### src/rtl/battleship_pkg.sv
// Shared types and defaults for the battleship game controller.
package battleship_pkg;

  localparam int MAX_SHIPS_DEF = 5;

  typedef enum logic [2:0] {
    DECISION    = 3'd0,
    PLACEMENT   = 3'd1,
    PC_SETUP    = 3'd2,
    PLAYER_TURN = 3'd3,
    PC_TURN     = 3'd4,
    VICTORY     = 3'd5,
    DEFEAT      = 3'd6
  } game_state_t;

endpackage

### src/rtl/battleship_game_ctrl_turn_timer.sv
// Player-turn countdown: load to TURN_CYCLES-1, count down while enabled, idle at 0.
module turn_timer #(
  parameter int unsigned TURN_CYCLES = 750_000_000,
  parameter int          TMR_W       = 30
) (
  input  logic             clk,
  input  logic             rst,
  input  logic             load,
  input  logic             enable,
  output logic [TMR_W-1:0] count,
  output logic             expired
);

  localparam logic [TMR_W-1:0] RELOAD = (TURN_CYCLES == 0) ? '0 : TMR_W'(TURN_CYCLES - 1);

  logic [TMR_W-1:0] r_count;

  // Anything other than load/enable parks the counter at 0 so it reads 0 outside a turn.
  always_ff @(posedge clk or posedge rst) begin
    if (rst)                   r_count <= '0;
    else if (load)             r_count <= RELOAD;
    else if (enable)           r_count <= (r_count == '0) ? '0 : r_count - TMR_W'(1);
    else                       r_count <= '0;
  end

  assign count   = r_count;
  assign expired = (TURN_CYCLES != 0) && (r_count == '0);

endmodule

### src/rtl/battleship_game_ctrl.sv
// Battleship game sequencer: ship-count decision, placement, alternating turns,
// per-turn timeout, round counting and restart from the end screens.
module battleship_game_ctrl
  import battleship_pkg::*;
#(
  parameter int          MAX_SHIPS   = MAX_SHIPS_DEF,
  parameter int          CNT_W       = 3,
  parameter int unsigned TURN_CYCLES = 750_000_000,
  parameter int          TMR_W       = 30,
  parameter int          ROUND_W     = 8
) (
  input  logic               clk,
  input  logic               rst,
  input  logic [CNT_W-1:0]   ship_sel,
  input  logic               ships_decided,
  input  logic               place_confirm,
  input  logic               pc_place_done,
  input  logic               player_shot,
  input  logic               player_sunk,
  input  logic               pc_shot,
  input  logic               pc_sunk,
  input  logic               new_game,
  output logic [2:0]         state,
  output logic [CNT_W-1:0]   ships_to_place,
  output logic [CNT_W-1:0]   player_ships_left,
  output logic [CNT_W-1:0]   pc_ships_left,
  output logic [TMR_W-1:0]   turn_timer,
  output logic               turn_timeout,
  output logic [ROUND_W-1:0] round_count
);

  localparam logic [CNT_W-1:0] ONE = CNT_W'(1);

  game_state_t        r_state,   w_state_nxt;
  logic [CNT_W-1:0]   r_n,       w_n_nxt;
  logic [CNT_W-1:0]   r_to_place, w_to_place_nxt;
  logic [CNT_W-1:0]   r_pl_left, w_pl_left_nxt;
  logic [CNT_W-1:0]   r_pc_left, w_pc_left_nxt;
  logic [ROUND_W-1:0] r_round,   w_round_nxt;
  logic               r_timeout, w_timeout_nxt;
  logic               w_tmr_load, w_tmr_en, w_tmr_expired;
  logic [TMR_W-1:0]   w_tmr_count;
  logic               w_sel_ok;

  assign w_sel_ok = (ship_sel != '0) && (int'(ship_sel) <= MAX_SHIPS);

  always_ff @(posedge clk or posedge rst) begin
    if (rst) begin
      r_state    <= DECISION;
      r_n        <= '0;
      r_to_place <= '0;
      r_pl_left  <= '0;
      r_pc_left  <= '0;
      r_round    <= '0;
      r_timeout  <= 1'b0;
    end else begin
      r_state    <= w_state_nxt;
      r_n        <= w_n_nxt;
      r_to_place <= w_to_place_nxt;
      r_pl_left  <= w_pl_left_nxt;
      r_pc_left  <= w_pc_left_nxt;
      r_round    <= w_round_nxt;
      r_timeout  <= w_timeout_nxt;
    end
  end

  always_comb begin
    w_state_nxt    = r_state;
    w_n_nxt        = r_n;
    w_to_place_nxt = r_to_place;
    w_pl_left_nxt  = r_pl_left;
    w_pc_left_nxt  = r_pc_left;
    w_round_nxt    = r_round;
    w_timeout_nxt  = 1'b0;
    w_tmr_load     = 1'b0;
    case (r_state)
      DECISION: begin
        if (ships_decided && w_sel_ok) begin
          w_n_nxt        = ship_sel;
          w_to_place_nxt = ship_sel;
          w_pl_left_nxt  = ship_sel;
          w_pc_left_nxt  = ship_sel;
          w_round_nxt    = '0;
          w_state_nxt    = PLACEMENT;
        end
      end
      PLACEMENT: begin
        if (place_confirm) begin
          if (r_to_place <= ONE) begin
            w_to_place_nxt = r_n;
            w_state_nxt    = PC_SETUP;
          end else begin
            w_to_place_nxt = r_to_place - ONE;
          end
        end
      end
      PC_SETUP: begin
        if (pc_place_done) begin
          if (r_to_place <= ONE) begin
            w_to_place_nxt = '0;
            w_state_nxt    = PLAYER_TURN;
            w_tmr_load     = 1'b1;
          end else begin
            w_to_place_nxt = r_to_place - ONE;
          end
        end
      end
      PLAYER_TURN: begin
        // A resolved shot takes priority over a same-cycle expiry.
        if (player_shot) begin
          w_state_nxt = PC_TURN;
          if (player_sunk) begin
            w_pc_left_nxt = (r_pc_left == '0) ? '0 : r_pc_left - ONE;
            if (r_pc_left <= ONE) w_state_nxt = VICTORY;
          end
        end else if (w_tmr_expired) begin
          w_timeout_nxt = 1'b1;
          w_state_nxt   = PC_TURN;
        end
      end
      PC_TURN: begin
        if (pc_shot) begin
          if (pc_sunk && (r_pl_left <= ONE)) begin
            w_pl_left_nxt = '0;
            w_state_nxt   = DEFEAT;
          end else begin
            if (pc_sunk) w_pl_left_nxt = r_pl_left - ONE;
            w_round_nxt = (r_round == '1) ? r_round : r_round + ROUND_W'(1);
            w_state_nxt = PLAYER_TURN;
            w_tmr_load  = 1'b1;
          end
        end
      end
      VICTORY, DEFEAT: begin
        if (new_game) begin
          w_n_nxt        = '0;
          w_to_place_nxt = '0;
          w_pl_left_nxt  = '0;
          w_pc_left_nxt  = '0;
          w_round_nxt    = '0;
          w_state_nxt    = DECISION;
        end
      end
      default: begin
        w_n_nxt        = '0;
        w_to_place_nxt = '0;
        w_pl_left_nxt  = '0;
        w_pc_left_nxt  = '0;
        w_round_nxt    = '0;
        w_state_nxt    = DECISION;
      end
    endcase
  end

  assign w_tmr_en = (r_state == PLAYER_TURN) && (w_state_nxt == PLAYER_TURN);

  turn_timer #(
    .TURN_CYCLES (TURN_CYCLES),
    .TMR_W       (TMR_W)
  ) u_turn_timer (
    .clk     (clk),
    .rst     (rst),
    .load    (w_tmr_load),
    .enable  (w_tmr_en),
    .count   (w_tmr_count),
    .expired (w_tmr_expired)
  );

  assign state             = r_state;
  assign ships_to_place    = r_to_place;
  assign player_ships_left = r_pl_left;
  assign pc_ships_left     = r_pc_left;
  assign turn_timer        = w_tmr_count;
  assign turn_timeout      = r_timeout;
  assign round_count       = r_round;

endmodule

### config.mk
export PLATFORM = ihp-sg13g2
export DESIGN_NAME = battleship_game_ctrl
export DESIGN_NICKNAME = d
export VERILOG_FILES = /design/src/rtl/battleship_pkg.sv /design/src/rtl/battleship_game_ctrl_turn_timer.sv /design/src/rtl/battleship_game_ctrl.sv
export SDC_FILE = /design/constraint.sdc
export NUM_CORES = 1
export LEC_CHECK = 0
export BUFFER_PORTS_ARGS = -buffer_cell sg13g2_buf_2
export CAP_MARGIN = 20
export CORE_ASPECT_RATIO = 1.4
export CORE_UTILIZATION = 50
export CTS_BUF_LIST = sg13g2_buf_16
export CTS_CLUSTER_DIAMETER = 30
export DETAILED_ROUTE_END_ITERATION = 12
export PLACE_DENSITY_LB_ADDON = 0.08
export SYNTH_ARGS = -nofsm -noshare
export SYNTH_HDL_FRONTEND = slang
export SYNTH_SLANG_ARGS = --single-unit
### constraint.sdc
create_clock -name clk -period 1.35 [get_ports clk]
set_input_delay 0.27 -clock clk [delete_from_list [all_inputs] [get_ports clk]]
set_output_delay 0.27 -clock clk [all_outputs]
set_load 0.02 [all_outputs]
=== After elaboration in Yosys (flattened, before gate mapping) ===
Cells that the tools add are included.

* Bits in registers: 54
* Output and inout bits: 51
* Bits of input ports: 13
* Logic and storage cells: 103

* Order comparisons: 4
* Equal/unequal tests: 18
* Add/subtract/negate cells: 5
* Mux-type cells: 46
* Bitwise operators: 4
* Reduce and logical (&&, ||, !) cells: 18

{| class="wikitable"
|+ Operators with widths
! operator !! number
|-
| $mux 30 || 3
|-
| $mux 3 || 22
|-
| $mux 8 || 5
|-
| $pmux 8 s4 || 1
|-
| $logic_not 30->1 || 1
|-
| $sub 30x1->30 const B || 1
|-
| $pmux 3 s4 || 2
|-
| $ne 2x2->1 const B || 9
|-
| $pmux 3 s6 || 1
|-
| $pmux 3 s5 || 1
|-
| $reduce_and 5->1 || 3
|-
| $eq 3x2->1 const B || 3
|-
| $eq 3x3->1 const B || 3
|-
| $le 3x1->1 const B || 3
|-
| $mux 1 || 9
|-
| $pmux 3 s3 || 1
|-
| $sub 3x1->3 const B || 3
|-
| $add 8x1->8 const B || 1
|-
| $eq 8x8->1 const B || 1
|-
| $logic_not 3->1 || 2
|-
| $reduce_and 6->1 || 1
|-
| $reduce_or 3->1 || 2
|-
| $logic_and 1x1->1 || 4
|-
| $not 1->1 || 4
|-
| 8 further kinds || 9
|}

=== Depth between registers and ports, before layout ===
Gate-level depths: netlist of run 1.

* Depth after elaboration: 9
* Depth in mapped cells: 8
* Gate-level depth less buffers: 5

=== Hierarchy ===
From an unflattened synthesis of run 1, not the netlist that was laid out.

* Cell total of the unflattened synthesis: 353
* Area total of the unflattened synthesis: 5716.9 um^2

{| class="wikitable"
|+ By module, submodules not included
! module !! instances !! area each (um^2) !! seq. area each (um^2) !! cells an instance
|-
| battleship_game_ctrl || 1 || 2870.1 || 1175.7 || 200
|-
| turn_timer || 1 || 2846.8 || 1469.7 || 153
|}

=== Least setup slack after synthesis of run 1 ===
Ideal clock, no wire load.

* Path type: reg-to-reg
* Start: register u_turn_timer.r_count[15], in the netlist u_turn_timer.count[15]
* End: register r_state[0], in the netlist state[0]
* Data arrival time: 1098 ps
* Path slack: 116 ps
* Buffers on the path: 2
* Period minus slack after synthesis: 1234 ps
* Stages on the path, launching flop included: 8
* Cell sequence: dfrbpq_1 -> nor4_2 -> nand4_1 -> buf_1 -> nor3_2 -> nand2b_2 -> buf_8 -> nand4_1

* Word-level cells in the longest chain between the ends: 4

{| class="wikitable"
|+ RTL lines
! what !! line !! text
|-
| start: declaration || battleship_game_ctrl_turn_timer.sv:16 || <nowiki>logic [TMR_W-1:0] r_count;</nowiki>
|-
| start signal: assignment || battleship_game_ctrl_turn_timer.sv:22 || <nowiki>else if (enable) r_count <= (r_count == '0) ? '0 : r_count - TMR_W'(1);</nowiki>
|-
| $logic_not 30->1 || battleship_game_ctrl_turn_timer.sv:27 || <nowiki>assign expired = (TURN_CYCLES != 0) && (r_count == '0);</nowiki>
|-
| $mux 3 || battleship_game_ctrl.sv:116 || <nowiki>end else if (w_tmr_expired) begin</nowiki>
|-
| $mux 3 || battleship_game_ctrl.sv:110 || <nowiki>if (player_shot) begin</nowiki>
|-
| $pmux 3 s6 || battleship_game_ctrl.sv:76 || <nowiki>case (r_state)</nowiki>
|-
| named net w_state_nxt[0] || battleship_game_ctrl.sv:34 || <nowiki>game_state_t r_state, w_state_nxt;</nowiki>
|-
| end signal: assignment || battleship_game_ctrl.sv:57 || <nowiki>r_state <= w_state_nxt;</nowiki>
|-
| end: declaration || battleship_game_ctrl.sv:34 ||
|}

The timed path passes the listed nets, and every way through them passes these cells.
A chain may end at the register's enable or synchronous reset.

=== Worst setup path in the final report of run 1 ===
* Start: register u_turn_timer.r_count[6], in the netlist u_turn_timer.count[6]
* End: register u_turn_timer.r_count[20], in the netlist u_turn_timer.count[20]

* Word-level cells in the longest chain between the ends: 8
* Elaborated cells on any way between the ends: 10
* Classes of those cells: 1 x add/sub; 1 x eq/ne; 6 x mux; 2 x reduce/logical

{| class="wikitable"
|+ RTL lines
! what !! line !! text
|-
| $logic_not 30->1 || battleship_game_ctrl_turn_timer.sv:22, battleship_game_ctrl_turn_timer.sv:27 ||
|-
| $mux 3 || battleship_game_ctrl.sv:116 ||
|-
| $mux 3 || battleship_game_ctrl.sv:110 ||
|-
| $pmux 3 s6 || battleship_game_ctrl.sv:76 ||
|-
| $eq 3x2->1 || battleship_game_ctrl.sv:155 || <nowiki>assign w_tmr_en = (r_state == PLAYER_TURN) && (w_state_nxt == PLAYER_TURN);</nowiki>
|-
| $logic_and 1x1->1 || battleship_game_ctrl.sv:155 ||
|-
| $mux 30 (*) || battleship_game_ctrl_turn_timer.sv:22 ||
|-
| $mux 30 (*) || battleship_game_ctrl_turn_timer.sv:21 || <nowiki>else if (load) r_count <= RELOAD;</nowiki>
|}

Mark *: on every way between the ends. The rest lies on a longest branch, timed or not.

==> run_summary.xml, run 1 <==
<?xml version="1.0" encoding="UTF-8"?>
<metrics>
  <group name="timing">
    <metric name="hold_violations" unit="">0</metric>
    <metric name="number_of_max_fanout_violations_in_the_final_report" unit="">0</metric>
    <metric name="setup_total_negative_slack" unit="ns">0</metric>
    <metric name="fmax" unit="MHz">745</metric>
    <metric name="final.min_clock_period" unit="ns">1.34</metric>
    <metric name="whs" unit="ns">0.289</metric>
    <metric name="final_critical_path_setup_slack" unit="ns">0.00770</metric>
    <metric name="worst_slew_margin_rel" unit="%">88.2</metric>
    <metric name="final-max-slew-violation-count" unit="">0</metric>
    <metric name="rsz0062_at_grt" unit="">yes</metric>
    <metric name="tightest_slew" unit="ns">0.297</metric>
    <metric name="final_setup_violating_endpoints" unit="">0</metric>
    <metric name="clock_skew" unit="ns">0.00159</metric>
    <metric name="layout_worst_path_cycle_share" unit="%">99.4</metric>
  </group>
  <group name="synth">
    <metric name="syn-num-nets" unit="">352</metric>
    <metric name="cell_taking_the_most_area_after_synthesis" unit="">sg13g2_dfrbpq_1</metric>
    <metric name="synth.ff_latch_count" unit="">54</metric>
    <metric name="seq_total_area_yosys" unit="%">48.3</metric>
    <metric name="synth-main-ff-cell" unit="">sg13g2_dfrbpq_1</metric>
    <metric name="netlist_area" unit="mm2">0.00548</metric>
    <metric name="synth.cells.most_frequent" unit="">sg13g2_o21ai_1 (58), sg13g2_dfrbpq_1 (54), sg13g2_nor2_1 (23)</metric>
    <metric name="synth.avg_cell_area" unit="um2">16.2</metric>
    <metric name="post_synth_main_area_contributors" unit="">sg13g2_dfrbpq_1 (48%), sg13g2_o21ai_1 (9.6%), sg13g2_xnor2_1 (4.8%)</metric>
    <metric name="syn_inst" unit="">339</metric>
    <metric name="library_cell_with_the_highest_instance_count_after_synthesis" unit="">sg13g2_o21ai_1</metric>
    <metric name="synth_cell_type_count" unit="">32</metric>
    <metric name="yosys.area.top_type_share" unit="%">48.3</metric>
    <metric name="ys_warn_count" unit="">1</metric>
  </group>
  <group name="route">
    <metric name="remaining_drc_errors" unit="">0</metric>
    <metric name="dr_total_vias" unit="">2804</metric>
    <metric name="totalWireLength" unit="mm">11.2</metric>
    <metric name="wl_per_cell" unit="um">24.0</metric>
    <metric name="metal2_length" unit="mm">6.61</metric>
    <metric name="route.antenna.remaining_nets" unit="">0</metric>
    <metric name="routed-wl-metal4" unit="um">243</metric>
    <metric name="dr.pass1.iters" unit="">4</metric>
    <metric name="metal3_wl" unit="mm">4.39</metric>
    <metric name="routed_via_density" unit="">5.98</metric>
    <metric name="detailedRoute.firstIterationViolations" unit="">139</metric>
  </group>
  <group name="place">
    <metric name="port-buffer-count" unit="">63</metric>
    <metric name="dpl_worst_slack" unit="ns">-0.0681</metric>
    <metric name="final_replace_weighted_congestion" unit="">0.518</metric>
    <metric name="post-dp-hpwl" unit="mm">8.82</metric>
  </group>
  <group name="critical_path">
    <metric name="worst_path_max_delay_cell" unit="">sg13g2_nor4_2</metric>
    <metric name="worstSetupStartpointType" unit="">flip-flop</metric>
    <metric name="cp_max_fo" unit="">8</metric>
    <metric name="critical_path_class" unit="">flip-flop to flip-flop</metric>
    <metric name="critPathCaptureType" unit="">flip-flop</metric>
    <metric name="cp.arrival" unit="ns">1.39</metric>
    <metric name="cpPeakStageDelay" unit="ns">0.25</metric>
    <metric name="cp_cell_sequence" unit="">nor4_2 -&gt; buf_1 -&gt; nand4_1 -&gt; buf_2 -&gt; buf_4 -&gt; nor4_1 -&gt; xnor2_1 -&gt; o21ai_1</metric>
    <metric name="critical_path_required" unit="ns">1.39</metric>
    <metric name="cp_num_buf_inv" unit="">3</metric>
    <metric name="timing.critical_path.max_delay_family" unit="">simple AND/OR/NAND/NOR gates</metric>
  </group>
  <group name="clock_tree">
    <metric name="clk_transition_reported_paths" unit="ns">0.02</metric>
    <metric name="cts_buffer_depth" unit="">2</metric>
    <metric name="htree_num_levels" unit="">3</metric>
    <metric name="tritoncts_buffer_count" unit="">9</metric>
    <metric name="clk_root_buffer_cell" unit="">sg13g2_buf_16</metric>
    <metric name="clock_sinks" unit="">54</metric>
    <metric name="skew_pair_late_insertion_delay" unit="ns">0.16</metric>
    <metric name="tritoncts" unit="">built</metric>
  </group>
  <group name="global_route">
    <metric name="grt_antenna_before_repair" unit="">0</metric>
    <metric name="grt_usage" unit="%">7.92</metric>
    <metric name="grt_start_max_net_pins" unit="">9</metric>
    <metric name="globalRoute.totalOverflow" unit="">0</metric>
    <metric name="grt_first_pass_wirelength" unit="mm">17.9</metric>
    <metric name="grt_pass1_vias" unit="">2790</metric>
  </group>
  <group name="die">
    <metric name="fp-row-count" unit="">32</metric>
    <metric name="design.portCount" unit="">64</metric>
    <metric name="floorplan.tapcells" unit="">0</metric>
    <metric name="floorplan.initialDensity" unit="%">51.6</metric>
    <metric name="width_of_the_die" unit="um">123</metric>
    <metric name="die_area" unit="mm2">0.0196</metric>
    <metric name="die_h" unit="um">159</metric>
    <metric name="fp.coreArea" unit="mm2">0.0106</metric>
  </group>
  <group name="pwr">
    <metric name="post-layout-total-power" unit="mW">8.96</metric>
    <metric name="p_leak" unit="nW">275</metric>
    <metric name="vdd.ir_drop.worst" unit="uV">22200</metric>
    <metric name="power_per_cell_area" unit="mW/mm2">1280</metric>
  </group>
  <group name="flow_run">
    <metric name="cap_violations" unit="">0</metric>
  </group>
  <group name="cells_and_area">
    <metric name="drive_gt1_share" unit="%">22.4</metric>
    <metric name="design.final.nets" unit="">482</metric>
    <metric name="multiInputGateArea" unit="mm2">0.00267</metric>
    <metric name="areaGrowthSynthToFinish" unit="%">27.5</metric>
    <metric name="n_fill_cell" unit="">541</metric>
    <metric name="antenna_cells" unit="">0</metric>
    <metric name="seq_cell_area" unit="mm2">0.00265</metric>
  </group>
  <group name="hold_path">
    <metric name="hp-class" unit="">flip-flop to flip-flop</metric>
  </group>
  <group name="outcome">
    <metric name="run_status" unit="">finished clean</metric>
  </group>
</metrics>
-- layer usage --
metal	share of wire (%)	up-vias	track usage, %
Metal5	0	-	0
Metal4	2.2	0	0
Metal3	39	60	10.8
Metal2	59	1240	22.3
Metal1	-	1504	-
-- registers in the layout, summed over array words and instances, names as in the netlist --
signal	flops
turn_timeout	1
r_n	3
u_turn_timer.count	30
pc_ships_left	3
player_ships_left	3
state	3
round_count	8
ships_to_place	3
-- cells in the final DEF, fill, tap and decap left out, drive strengths merged --
cell type  instances
a22oi              4
a21oi             15
nand2b             9
or2                7
and3               4
nand3             11
nand4              9
dfrbpq            54
or4                1
and2              14
a221oi             4
xor2               4
o21ai             58
nor4              13
and4               2
xnor2             18
nor2b             10
a21o               6
mux2               5
inv               15
nor2              24
or3                5
nand2             21
buf              142
nor3              14
-- cells by family (layout without fill, tap and decap cells) --
logic type      Yosys count  in the layout  synth area share (%)
xor+xnor                 22             22                  5.83
mux                       5              5                  1.66
flops                    54             54                  48.3
simple gates            144            144                  24.9
compound gates           87             87                  15.3
buf+inv                  27            157                  4.01
-- power breakdown --
part | total [mW] | internal, mW | switching [mW]
Sequential | 3.11 | 2.85 | 0.267
Clock | 1.43 | 0.973 | 0.456
Combinational | 4.41 | 2.02 | 2.39
-- worst register-to-register path, stage by stage, from the launching register on --
cell and delay [ns]:
sg13g2_dfrbpq_2 0.19, sg13g2_nor4_2 0.25, sg13g2_buf_1 0.13, sg13g2_nand4_1 0.11
sg13g2_buf_2 0.12, sg13g2_buf_4 0.09, sg13g2_nor4_1 0.14, sg13g2_xnor2_1 0.13
sg13g2_o21ai_1 0.07
-- path summary, 6_finish.rpt --
path | from | slack [ns] | cells past startpoint | endpoint
worst min-delay path | round_count[7] | 0.29 | 2 | round_count[7]
max in group asynchronous | rst | 0.65 | 4 | round_count[2]
worst min register to register | round_count[7] | 0.29 | 2 | round_count[7]
min in group asynchronous | rst | 0.38 | 2 | state[2]
worst max register to register | u_turn_timer.count[6] | 0.008 | 8 | u_turn_timer.count[20]
worst max-delay path | u_turn_timer.count[6] | 0.008 | 8 | u_turn_timer.count[20]
-- per-stage QoR --
stage / utilization (%) / cells / cell area [um2]
after floorplan: - / 339 / 5480
after global placement: 60.0 / 447 / 6380
after detailed placement: 60.2 / 449 / 6390
after CTS: 64.2 / 461 / 6820
after global routing: 65.7 / 469 / 6980
final: 65.7 / 469 / 6980
-- final cells by class --
type | instances | area share [%]
Inverter | 13 | 1.04
Clock buffer | 9 | 5.85
Timing Repair Buffer | 133 | 16.8
Clock inverter | 2 | 0.156
Multi-Input combinational cell | 258 | 38.2
Sequential cell | 54 | 38.0
-- timing repair --
item | in CTS | in global routing
gates resized for setup | 2 | 20
pin swaps | 1 | 6
setup buffers | 1 | 8
setup endpoints to repair | 15 | 36
hold buffers | 0 | 0
Power figures use the tool's default switching activity.
==> run 2: changes to the inputs <==
==> constraint.sdc (replaced) <==
create_clock -name clk -period 1.2 [get_ports clk]
set_input_delay 0.24 -clock clk [delete_from_list [all_inputs] [get_ports clk]]
set_output_delay 0.24 -clock clk [all_outputs]
set_load 0.02 [all_outputs]
==> run 2 against run 1 <==
Compared with the run above: the run now ends with negative setup slack unresolved; critical path depth stayed put; sequential share of layout area shrank 2.7 points; via count is 7.3% higher; combinational power is 43% higher; non-clock buffer count is 35 higher; sequential cell count stayed put; clock skew about the same; worst hold slack gained 0.015 ns; largest power group unchanged.
==> run_summary.xml, run 2 (synthesis gave the netlist of run 1 again) <==
<?xml version="1.0" encoding="UTF-8"?>
<metrics>
  <group name="critical_path">
    <metric name="cp.arrival" unit="ns">1.28</metric>
    <metric name="timing.critical_path.max_delay_family" unit="">simple AND/OR/NAND/NOR gates</metric>
    <metric name="critical_path_required" unit="ns">1.24</metric>
    <metric name="critical_path_class" unit="">flip-flop to flip-flop</metric>
    <metric name="critPathMostFrequentCell" unit="">sg13g2_buf_2</metric>
    <metric name="worst_path_max_delay_cell" unit="">sg13g2_dfrbpq_2</metric>
    <metric name="cp_max_fo" unit="">5</metric>
    <metric name="cpPeakStageDelay" unit="ns">0.18</metric>
    <metric name="cp_num_buf_inv" unit="">3</metric>
    <metric name="critPathCaptureType" unit="">flip-flop</metric>
    <metric name="cp_cell_sequence" unit="">nor4_2 -&gt; buf_2 -&gt; nand4_1 -&gt; buf_2 -&gt; nor3_2 -&gt; nand2b_2 -&gt; buf_2 -&gt; nand4_1</metric>
    <metric name="worstSetupStartpointType" unit="">flip-flop</metric>
  </group>
  <group name="timing">
    <metric name="number_of_max_fanout_violations_in_the_final_report" unit="">0</metric>
    <metric name="clock_skew" unit="ns">0.00196</metric>
    <metric name="tightest_slew" unit="ns">0.232</metric>
    <metric name="final-max-slew-violation-count" unit="">0</metric>
    <metric name="fmax" unit="MHz">804</metric>
    <metric name="layout_worst_path_cycle_share" unit="%">104</metric>
    <metric name="final.min_clock_period" unit="ns">1.24</metric>
    <metric name="rsz0062_at_grt" unit="">yes</metric>
    <metric name="final_setup_violating_endpoints" unit="">21</metric>
    <metric name="final_critical_path_setup_slack" unit="ns">-0.0436</metric>
    <metric name="worst_slew_margin_rel" unit="%">90.8</metric>
    <metric name="hold_violations" unit="">0</metric>
  </group>
  <group name="hold_path">
    <metric name="hp-class" unit="">flip-flop to flip-flop</metric>
  </group>
  <group name="pwr">
    <metric name="pwr-share-seq" unit="%">30.4</metric>
    <metric name="netSwitchingPower" unit="mW">4.02</metric>
    <metric name="power_report.internal_total" unit="mW">7.40</metric>
    <metric name="p_leak" unit="nW">245</metric>
    <metric name="power_per_cell_area" unit="mW/mm2">1520</metric>
    <metric name="p_comb_share" unit="%">55.2</metric>
    <metric name="pwr-share-clk" unit="%">14.4</metric>
    <metric name="netSwitchingFraction" unit="%">35.2</metric>
    <metric name="vdd.ir_drop.worst" unit="uV">10300</metric>
  </group>
  <group name="route">
    <metric name="dr.pass1.iters" unit="">4</metric>
    <metric name="route.antenna.remaining_nets" unit="">0</metric>
    <metric name="detailedRoute.firstIterationViolations" unit="">187</metric>
    <metric name="remaining_drc_errors" unit="">0</metric>
    <metric name="dr_total_vias" unit="">3009</metric>
    <metric name="totalWireLength" unit="mm">12.3</metric>
    <metric name="routed_via_density" unit="">5.91</metric>
    <metric name="wl_per_cell" unit="um">24.1</metric>
  </group>
  <group name="cells_and_area">
    <metric name="final_cell_mix" unit="">sg13g2_buf_2 (81), sg13g2_buf_1 (73), sg13g2_o21ai_1 (58)</metric>
    <metric name="drive_gt1_share" unit="%">28.7</metric>
    <metric name="areaGrowthSynthToFinish" unit="%">37.5</metric>
    <metric name="final_common_cell" unit="">sg13g2_buf_2</metric>
    <metric name="n_fill_cell" unit="">527</metric>
    <metric name="antenna_cells" unit="">0</metric>
    <metric name="layoutNonFillerInstCount" unit="">509</metric>
    <metric name="largest_reg_flops" unit="">30</metric>
    <metric name="design.final.nets" unit="">517</metric>
  </group>
  <group name="clock_tree">
    <metric name="clock_sinks" unit="">54</metric>
    <metric name="skew_pair_late_insertion_delay" unit="ns">0.16</metric>
    <metric name="clk_transition_reported_paths" unit="ns">0.02</metric>
    <metric name="htree_num_levels" unit="">3</metric>
    <metric name="tritoncts" unit="">built</metric>
    <metric name="clk_root_buffer_cell" unit="">sg13g2_buf_16</metric>
    <metric name="cts_buffer_depth" unit="">2</metric>
    <metric name="tritoncts_buffer_count" unit="">9</metric>
  </group>
  <group name="die">
    <metric name="width_of_the_die" unit="um">123</metric>
    <metric name="design.portCount" unit="">64</metric>
    <metric name="die_area" unit="mm2">0.0196</metric>
    <metric name="floorplan.initialDensity" unit="%">51.6</metric>
    <metric name="die_h" unit="um">159</metric>
    <metric name="floorplan.tapcells" unit="">0</metric>
    <metric name="fp-row-count" unit="">32</metric>
    <metric name="fp.coreArea" unit="mm2">0.0106</metric>
  </group>
  <group name="place">
    <metric name="final_replace_weighted_congestion" unit="">0.518</metric>
    <metric name="dpl_worst_slack" unit="ns">-0.0931</metric>
    <metric name="post-place-cells" unit="">475</metric>
    <metric name="port-buffer-count" unit="">63</metric>
    <metric name="post-dp-hpwl" unit="mm">9.25</metric>
  </group>
  <group name="global_route">
    <metric name="grt_first_pass_wirelength" unit="mm">19.9</metric>
    <metric name="globalRoute.totalOverflow" unit="">0</metric>
    <metric name="grt_usage" unit="%">8.79</metric>
    <metric name="grt_antenna_before_repair" unit="">0</metric>
    <metric name="grt_pass1_vias" unit="">3048</metric>
    <metric name="grt_start_max_net_pins" unit="">9</metric>
  </group>
  <group name="flow_run">
    <metric name="cap_violations" unit="">0</metric>
  </group>
  <group name="outcome">
    <metric name="run_status" unit="">finished, violations left</metric>
    <metric name="failed_checks" unit="">negative setup slack</metric>
  </group>
</metrics>
[run 2: cell count changes in the layout (fill, tap and decap cells not counted), moves of 5 or more]
cell / before / now
sg13g2_buf_8: 4 / 10
sg13g2_inv_1: 14 / 19
sg13g2_nor2_1: 23 / 16
sg13g2_buf_2: 71 / 81
sg13g2_nor2_2: 1 / 8
sg13g2_nor4_2: 4 / 10
sg13g2_buf_1: 56 / 73
sg13g2_nor4_1: 9 / 3
[run 2: what timing repair did]
action	4_1_cts	5_1_grt
gates resized for setup	30	21
gates cloned	0	0
hold buffers	0	0
pin swaps	18	14
setup buffers	11	11
setup endpoints to repair	31	46
[run 2: worst register-to-register path, stage by stage, from the launching register on]
cell and delay [ns]:
sg13g2_dfrbpq_2 0.18, sg13g2_nor4_2 0.13, sg13g2_buf_2 0.14, sg13g2_nand4_1 0.12
sg13g2_buf_2 0.11, sg13g2_nor3_2 0.08, sg13g2_nand2b_2 0.17, sg13g2_buf_2 0.12
sg13g2_nand4_1 0.07
[run 2: path summary, 6_finish.rpt]
kind                       cells after the start  slack [ns]                  start                     end
setup / recovery                               8       -0.04  u_turn_timer.count[0]                state[0]
hold / removal                                 2        0.30         round_count[7]          round_count[7]
setup reg to reg                               8       -0.04  u_turn_timer.count[0]                state[0]
hold reg to reg                                2        0.30         round_count[7]          round_count[7]
max in group asynchronous                      4        0.53                    rst  u_turn_timer.count[19]
min in group asynchronous                      2        0.35                    rst   u_turn_timer.count[1]
[run 2: area by class of cell]
type	instances	area [um2]	share of cell area, %
clock buffers	9	408	5.42
clock inverters	7	38.1	0.506
inverters	13	72.6	0.964
multi-input cells	258	2800	37.1
flip-flops and latches	54	2660	35.3
repair buffers	168	1560	20.7
[run 2: per-stage QoR]
step                hold slack, ns  cell area (um2)  setup TNS, ns  power (mW)  util, %
floorplan                    0.263             5490         -0.106        6.81        -
global placement             0.290             6640          -2.18        8.33     62.5
detailed placement           0.294             6640          -1.78        8.42     62.5
CTS                          0.299             7360         -0.650        10.8     69.3
global route                 0.307             7530          -3.07        12.1     70.9
finish                       0.304             7530         -0.536        11.4     70.9
[run 2: power by group through the flow]
stage | logic (mW) | registers (mW) | clock network (mW)
2_1_floorplan | 3.05 | 3.77 | 0
3_3_place_gp | 4.87 | 3.46 | 0
3_5_place_dp | 4.95 | 3.47 | 0
4_1_cts | 5.67 | 3.46 | 1.66
5_1_grt | 6.87 | 3.52 | 1.74
6_report | 6.30 | 3.47 | 1.65
[run 2: routing by layer]
layer / global-route usage, % / wire length [um] / vias up
Metal1: - / - / 1587
Metal2: 25.4 / 7300 / 1341
Metal3: 11.4 / 4620 / 79
Metal4: 0.141 / 369 / 2
Metal5: 0 / 3 / -
==> run 3: changes to the inputs <==
--- a/config.mk
+++ b/config.mk
@@ -5,14 +5,16 @@
 export SDC_FILE = /design/constraint.sdc
 export NUM_CORES = 1
 export LEC_CHECK = 0
+export ABC_CLOCK_PERIOD_IN_PS = 1200
 export BUFFER_PORTS_ARGS = -buffer_cell sg13g2_buf_2
 export CAP_MARGIN = 20
 export CORE_ASPECT_RATIO = 1.4
+export CORE_MARGIN = 20
 export CORE_UTILIZATION = 50
 export CTS_BUF_LIST = sg13g2_buf_16
 export CTS_CLUSTER_DIAMETER = 30
 export DETAILED_ROUTE_END_ITERATION = 12
-export PLACE_DENSITY_LB_ADDON = 0.08
+export PLACE_DENSITY = 0.75
 export SYNTH_ARGS = -nofsm -noshare
 export SYNTH_HDL_FRONTEND = slang
 export SYNTH_SLANG_ARGS = --single-unit
==> run 3 against run 2 <==
Compared with the run above: the flow still finishes with violations (negative setup slack); routed wire length grew 0.32%; sequential share of layout area grew 1.4 points; die area grew 7.3%; first-iteration DRC count shrank 7.5%; highest routed layer is now Metal4; utilization shrank 2.8 points; critical endpoint is now u_turn_timer.count[20]; critical path type unchanged.
==> run_summary.xml, run 3 (synthesis gave the netlist of run 1 again) <==
<?xml version="1.0" encoding="UTF-8"?>
<metrics>
  <group name="outcome">
    <metric name="run_status" unit="">finished, violations left</metric>
    <metric name="failed_checks" unit="">negative setup slack</metric>
  </group>
  <group name="pwr">
    <metric name="vdd.ir_drop.worst" unit="uV">23800</metric>
    <metric name="power_per_cell_area" unit="mW/mm2">1470</metric>
    <metric name="post-layout-total-power" unit="mW">10.7</metric>
    <metric name="p_leak" unit="nW">264</metric>
  </group>
  <group name="critical_path">
    <metric name="critical_path_class" unit="">flip-flop to flip-flop</metric>
    <metric name="cpPeakStageDelay" unit="ns">0.18</metric>
    <metric name="critical_path_required" unit="ns">1.24</metric>
    <metric name="ff2ff_setup_slack" unit="ns">-0.09</metric>
    <metric name="critPathMostFrequentCell" unit="">sg13g2_buf_4</metric>
    <metric name="worst-r2r-cell-count" unit="">8</metric>
    <metric name="timing.critical_path.max_delay_family" unit="">simple AND/OR/NAND/NOR gates</metric>
    <metric name="cp_cell_sequence" unit="">nor4_2 -&gt; buf_2 -&gt; nand4_1 -&gt; buf_4 -&gt; nor3_2 -&gt; nand2b_2 -&gt; buf_4 -&gt; o21ai_1</metric>
    <metric name="cp_num_buf_inv" unit="">3</metric>
    <metric name="critPathCaptureType" unit="">flip-flop</metric>
    <metric name="cp_max_fo" unit="">8</metric>
    <metric name="cp.arrival" unit="ns">1.33</metric>
    <metric name="path_depth" unit="">8</metric>
    <metric name="worstSetupStartpointType" unit="">flip-flop</metric>
    <metric name="worst_path_max_delay_cell" unit="">sg13g2_dfrbpq_2</metric>
  </group>
  <group name="global_route">
    <metric name="grt_antenna_before_repair" unit="">0</metric>
    <metric name="grt_pass1_vias" unit="">2847</metric>
    <metric name="grt_start_max_net_pins" unit="">9</metric>
    <metric name="grt_usage" unit="%">8.02</metric>
    <metric name="grt_first_pass_wirelength" unit="mm">18.8</metric>
    <metric name="globalRoute.totalOverflow" unit="">0</metric>
  </group>
  <group name="route">
    <metric name="dr.pass1.iters" unit="">4</metric>
    <metric name="metal3_wl" unit="mm">4.56</metric>
    <metric name="totalWireLength" unit="mm">12.3</metric>
    <metric name="wl_per_cell" unit="um">24.7</metric>
    <metric name="dr_total_vias" unit="">3011</metric>
    <metric name="detailedRoute.firstIterationViolations" unit="">173</metric>
    <metric name="route.antenna.remaining_nets" unit="">0</metric>
    <metric name="remaining_drc_errors" unit="">0</metric>
    <metric name="routed_via_density" unit="">6.03</metric>
    <metric name="metal2_length" unit="mm">7.28</metric>
    <metric name="highest-signal-layer" unit="">Metal4</metric>
    <metric name="routed-wl-metal4" unit="um">489</metric>
  </group>
  <group name="clock_tree">
    <metric name="skew_pair_late_insertion_delay" unit="ns">0.16</metric>
    <metric name="tritoncts" unit="">built</metric>
    <metric name="htree_num_levels" unit="">3</metric>
    <metric name="clk_transition_reported_paths" unit="ns">0.02</metric>
    <metric name="clock_sinks" unit="">54</metric>
    <metric name="tritoncts_buffer_count" unit="">9</metric>
    <metric name="cts_buffer_depth" unit="">2</metric>
    <metric name="cts_hold_buffers" unit="">0</metric>
    <metric name="clk_root_buffer_cell" unit="">sg13g2_buf_16</metric>
  </group>
  <group name="hold_path">
    <metric name="hp-class" unit="">primary input to asynchronous set/reset pin</metric>
  </group>
  <group name="place">
    <metric name="final_replace_weighted_congestion" unit="">0.541</metric>
    <metric name="port-buffer-count" unit="">63</metric>
    <metric name="placedInstanceArea" unit="mm2">0.00659</metric>
    <metric name="post-dp-hpwl" unit="mm">9.60</metric>
  </group>
  <group name="timing">
    <metric name="worst_slew_margin_rel" unit="%">91.2</metric>
    <metric name="final.min_clock_period" unit="ns">1.29</metric>
    <metric name="layout_worst_path_cycle_share" unit="%">107</metric>
    <metric name="final_critical_path_setup_slack" unit="ns">-0.0851</metric>
    <metric name="number_of_max_fanout_violations_in_the_final_report" unit="">0</metric>
    <metric name="final-max-slew-violation-count" unit="">0</metric>
    <metric name="fmax" unit="MHz">778</metric>
    <metric name="hold_violations" unit="">0</metric>
    <metric name="clock_skew" unit="ns">0.00260</metric>
    <metric name="final_setup_violating_endpoints" unit="">32</metric>
    <metric name="tightest_slew" unit="ns">0.221</metric>
    <metric name="rsz0062_at_grt" unit="">yes</metric>
  </group>
  <group name="cells_and_area">
    <metric name="design.final.nets" unit="">507</metric>
    <metric name="final_cell_mix" unit="">sg13g2_buf_2 (78), sg13g2_buf_1 (70), sg13g2_o21ai_1 (58)</metric>
    <metric name="largest_reg_flops" unit="">30</metric>
    <metric name="design_area" unit="mm2">0.00723</metric>
    <metric name="antenna_cells" unit="">0</metric>
    <metric name="drive_gt1_share" unit="%">24.0</metric>
    <metric name="areaGrowthSynthToFinish" unit="%">32.0</metric>
    <metric name="n_fill_cell" unit="">513</metric>
    <metric name="final_common_cell" unit="">sg13g2_buf_2</metric>
  </group>
  <group name="flow_run">
    <metric name="cap_violations" unit="">0</metric>
  </group>
  <group name="die">
    <metric name="floorplan.initialDensity" unit="%">51.6</metric>
    <metric name="fp-row-count" unit="">32</metric>
    <metric name="die_h" unit="um">164</metric>
    <metric name="design.portCount" unit="">64</metric>
    <metric name="width_of_the_die" unit="um">128</metric>
    <metric name="fp.coreArea" unit="mm2">0.0106</metric>
    <metric name="die_area" unit="mm2">0.0210</metric>
    <metric name="floorplan.tapcells" unit="">0</metric>
  </group>
</metrics>
## run 3: cell count changes in the layout (fill, tap and decap cells not counted), moves of 3 or more
cell / delta
sg13g2_buf_8: -8
sg13g2_nor4_1: +5
sg13g2_nor4_2: -5
sg13g2_buf_4: +4
sg13g2_nor2_1: +4
sg13g2_nor2_2: -4
sg13g2_nor3_1: +4
sg13g2_nor3_2: -4
sg13g2_buf_1: -3
sg13g2_buf_2: -3
## run 3: layer usage
metal   global-route usage, %  up-vias
Metal2                   24.0     1359
Metal5                      0        -
Metal3                   9.75       87
Metal4                      0        0
Metal1                      -     1565
## run 3: path summary, 6_finish.rpt
path,from,endpoint
max,u_turn_timer.count[3],u_turn_timer.count[20]
min,rst,u_turn_timer.count[0]
max reg2reg,u_turn_timer.count[3],u_turn_timer.count[20]
min reg2reg,u_turn_timer.count[29],u_turn_timer.count[29]
max in group asynchronous,rst,u_turn_timer.count[17]
min in group clk,u_turn_timer.count[29],u_turn_timer.count[29]
## run 3: area by class of cell
type                       instances  area (um2)  area share, %
multi-input combinational        258        2680           37.1
timing repair buffer             158        1380           19.1
inverter                          13        72.6           1.00
sequential                        54        2650           36.7
clock inverter                     7        38.1          0.527
clock buffer                       9         408           5.64
## run 3: repair_timing
action	in CTS	in global routing
resized for setup	14	11
setup buffers	5	6
setup endpoints to repair	30	44
pin swaps	7	6
## run 3: where the power goes
group	switching, mW	internal, mW	total (mW)
Sequential	0.279	3.20	3.48
Combinational	3.02	2.52	5.54
Clock	0.535	1.11	1.64
## run 3: through the flow
| stage | worst slack, ns | setup TNS, ns | instances | hold slack (ns) | util, % |
|---|---|---|---|---|---|
| 2_1_floorplan | -0.0240 | -0.106 | 339 | 0.263 | - |
| 3_3_place_gp | -0.111 | -0.621 | 473 | 0.298 | 62.1 |
| 3_5_place_dp | -0.125 | -1.41 | 473 | 0.302 | 62.1 |
| 4_1_cts | -0.0672 | -1.02 | 494 | 0.294 | 67.3 |
| 5_1_grt | -0.188 | -4.14 | 499 | 0.303 | 68.1 |
| 6_report | -0.0851 | -1.33 | 499 | 0.305 | 68.1 |
## run 3: worst register-to-register path: cells and delay by family (launching register included)
kind            cells  stage delay (ns)
simple gates        4             0.53
compound gates      1             0.07
flops               1             0.18
buf+inv             3             0.38
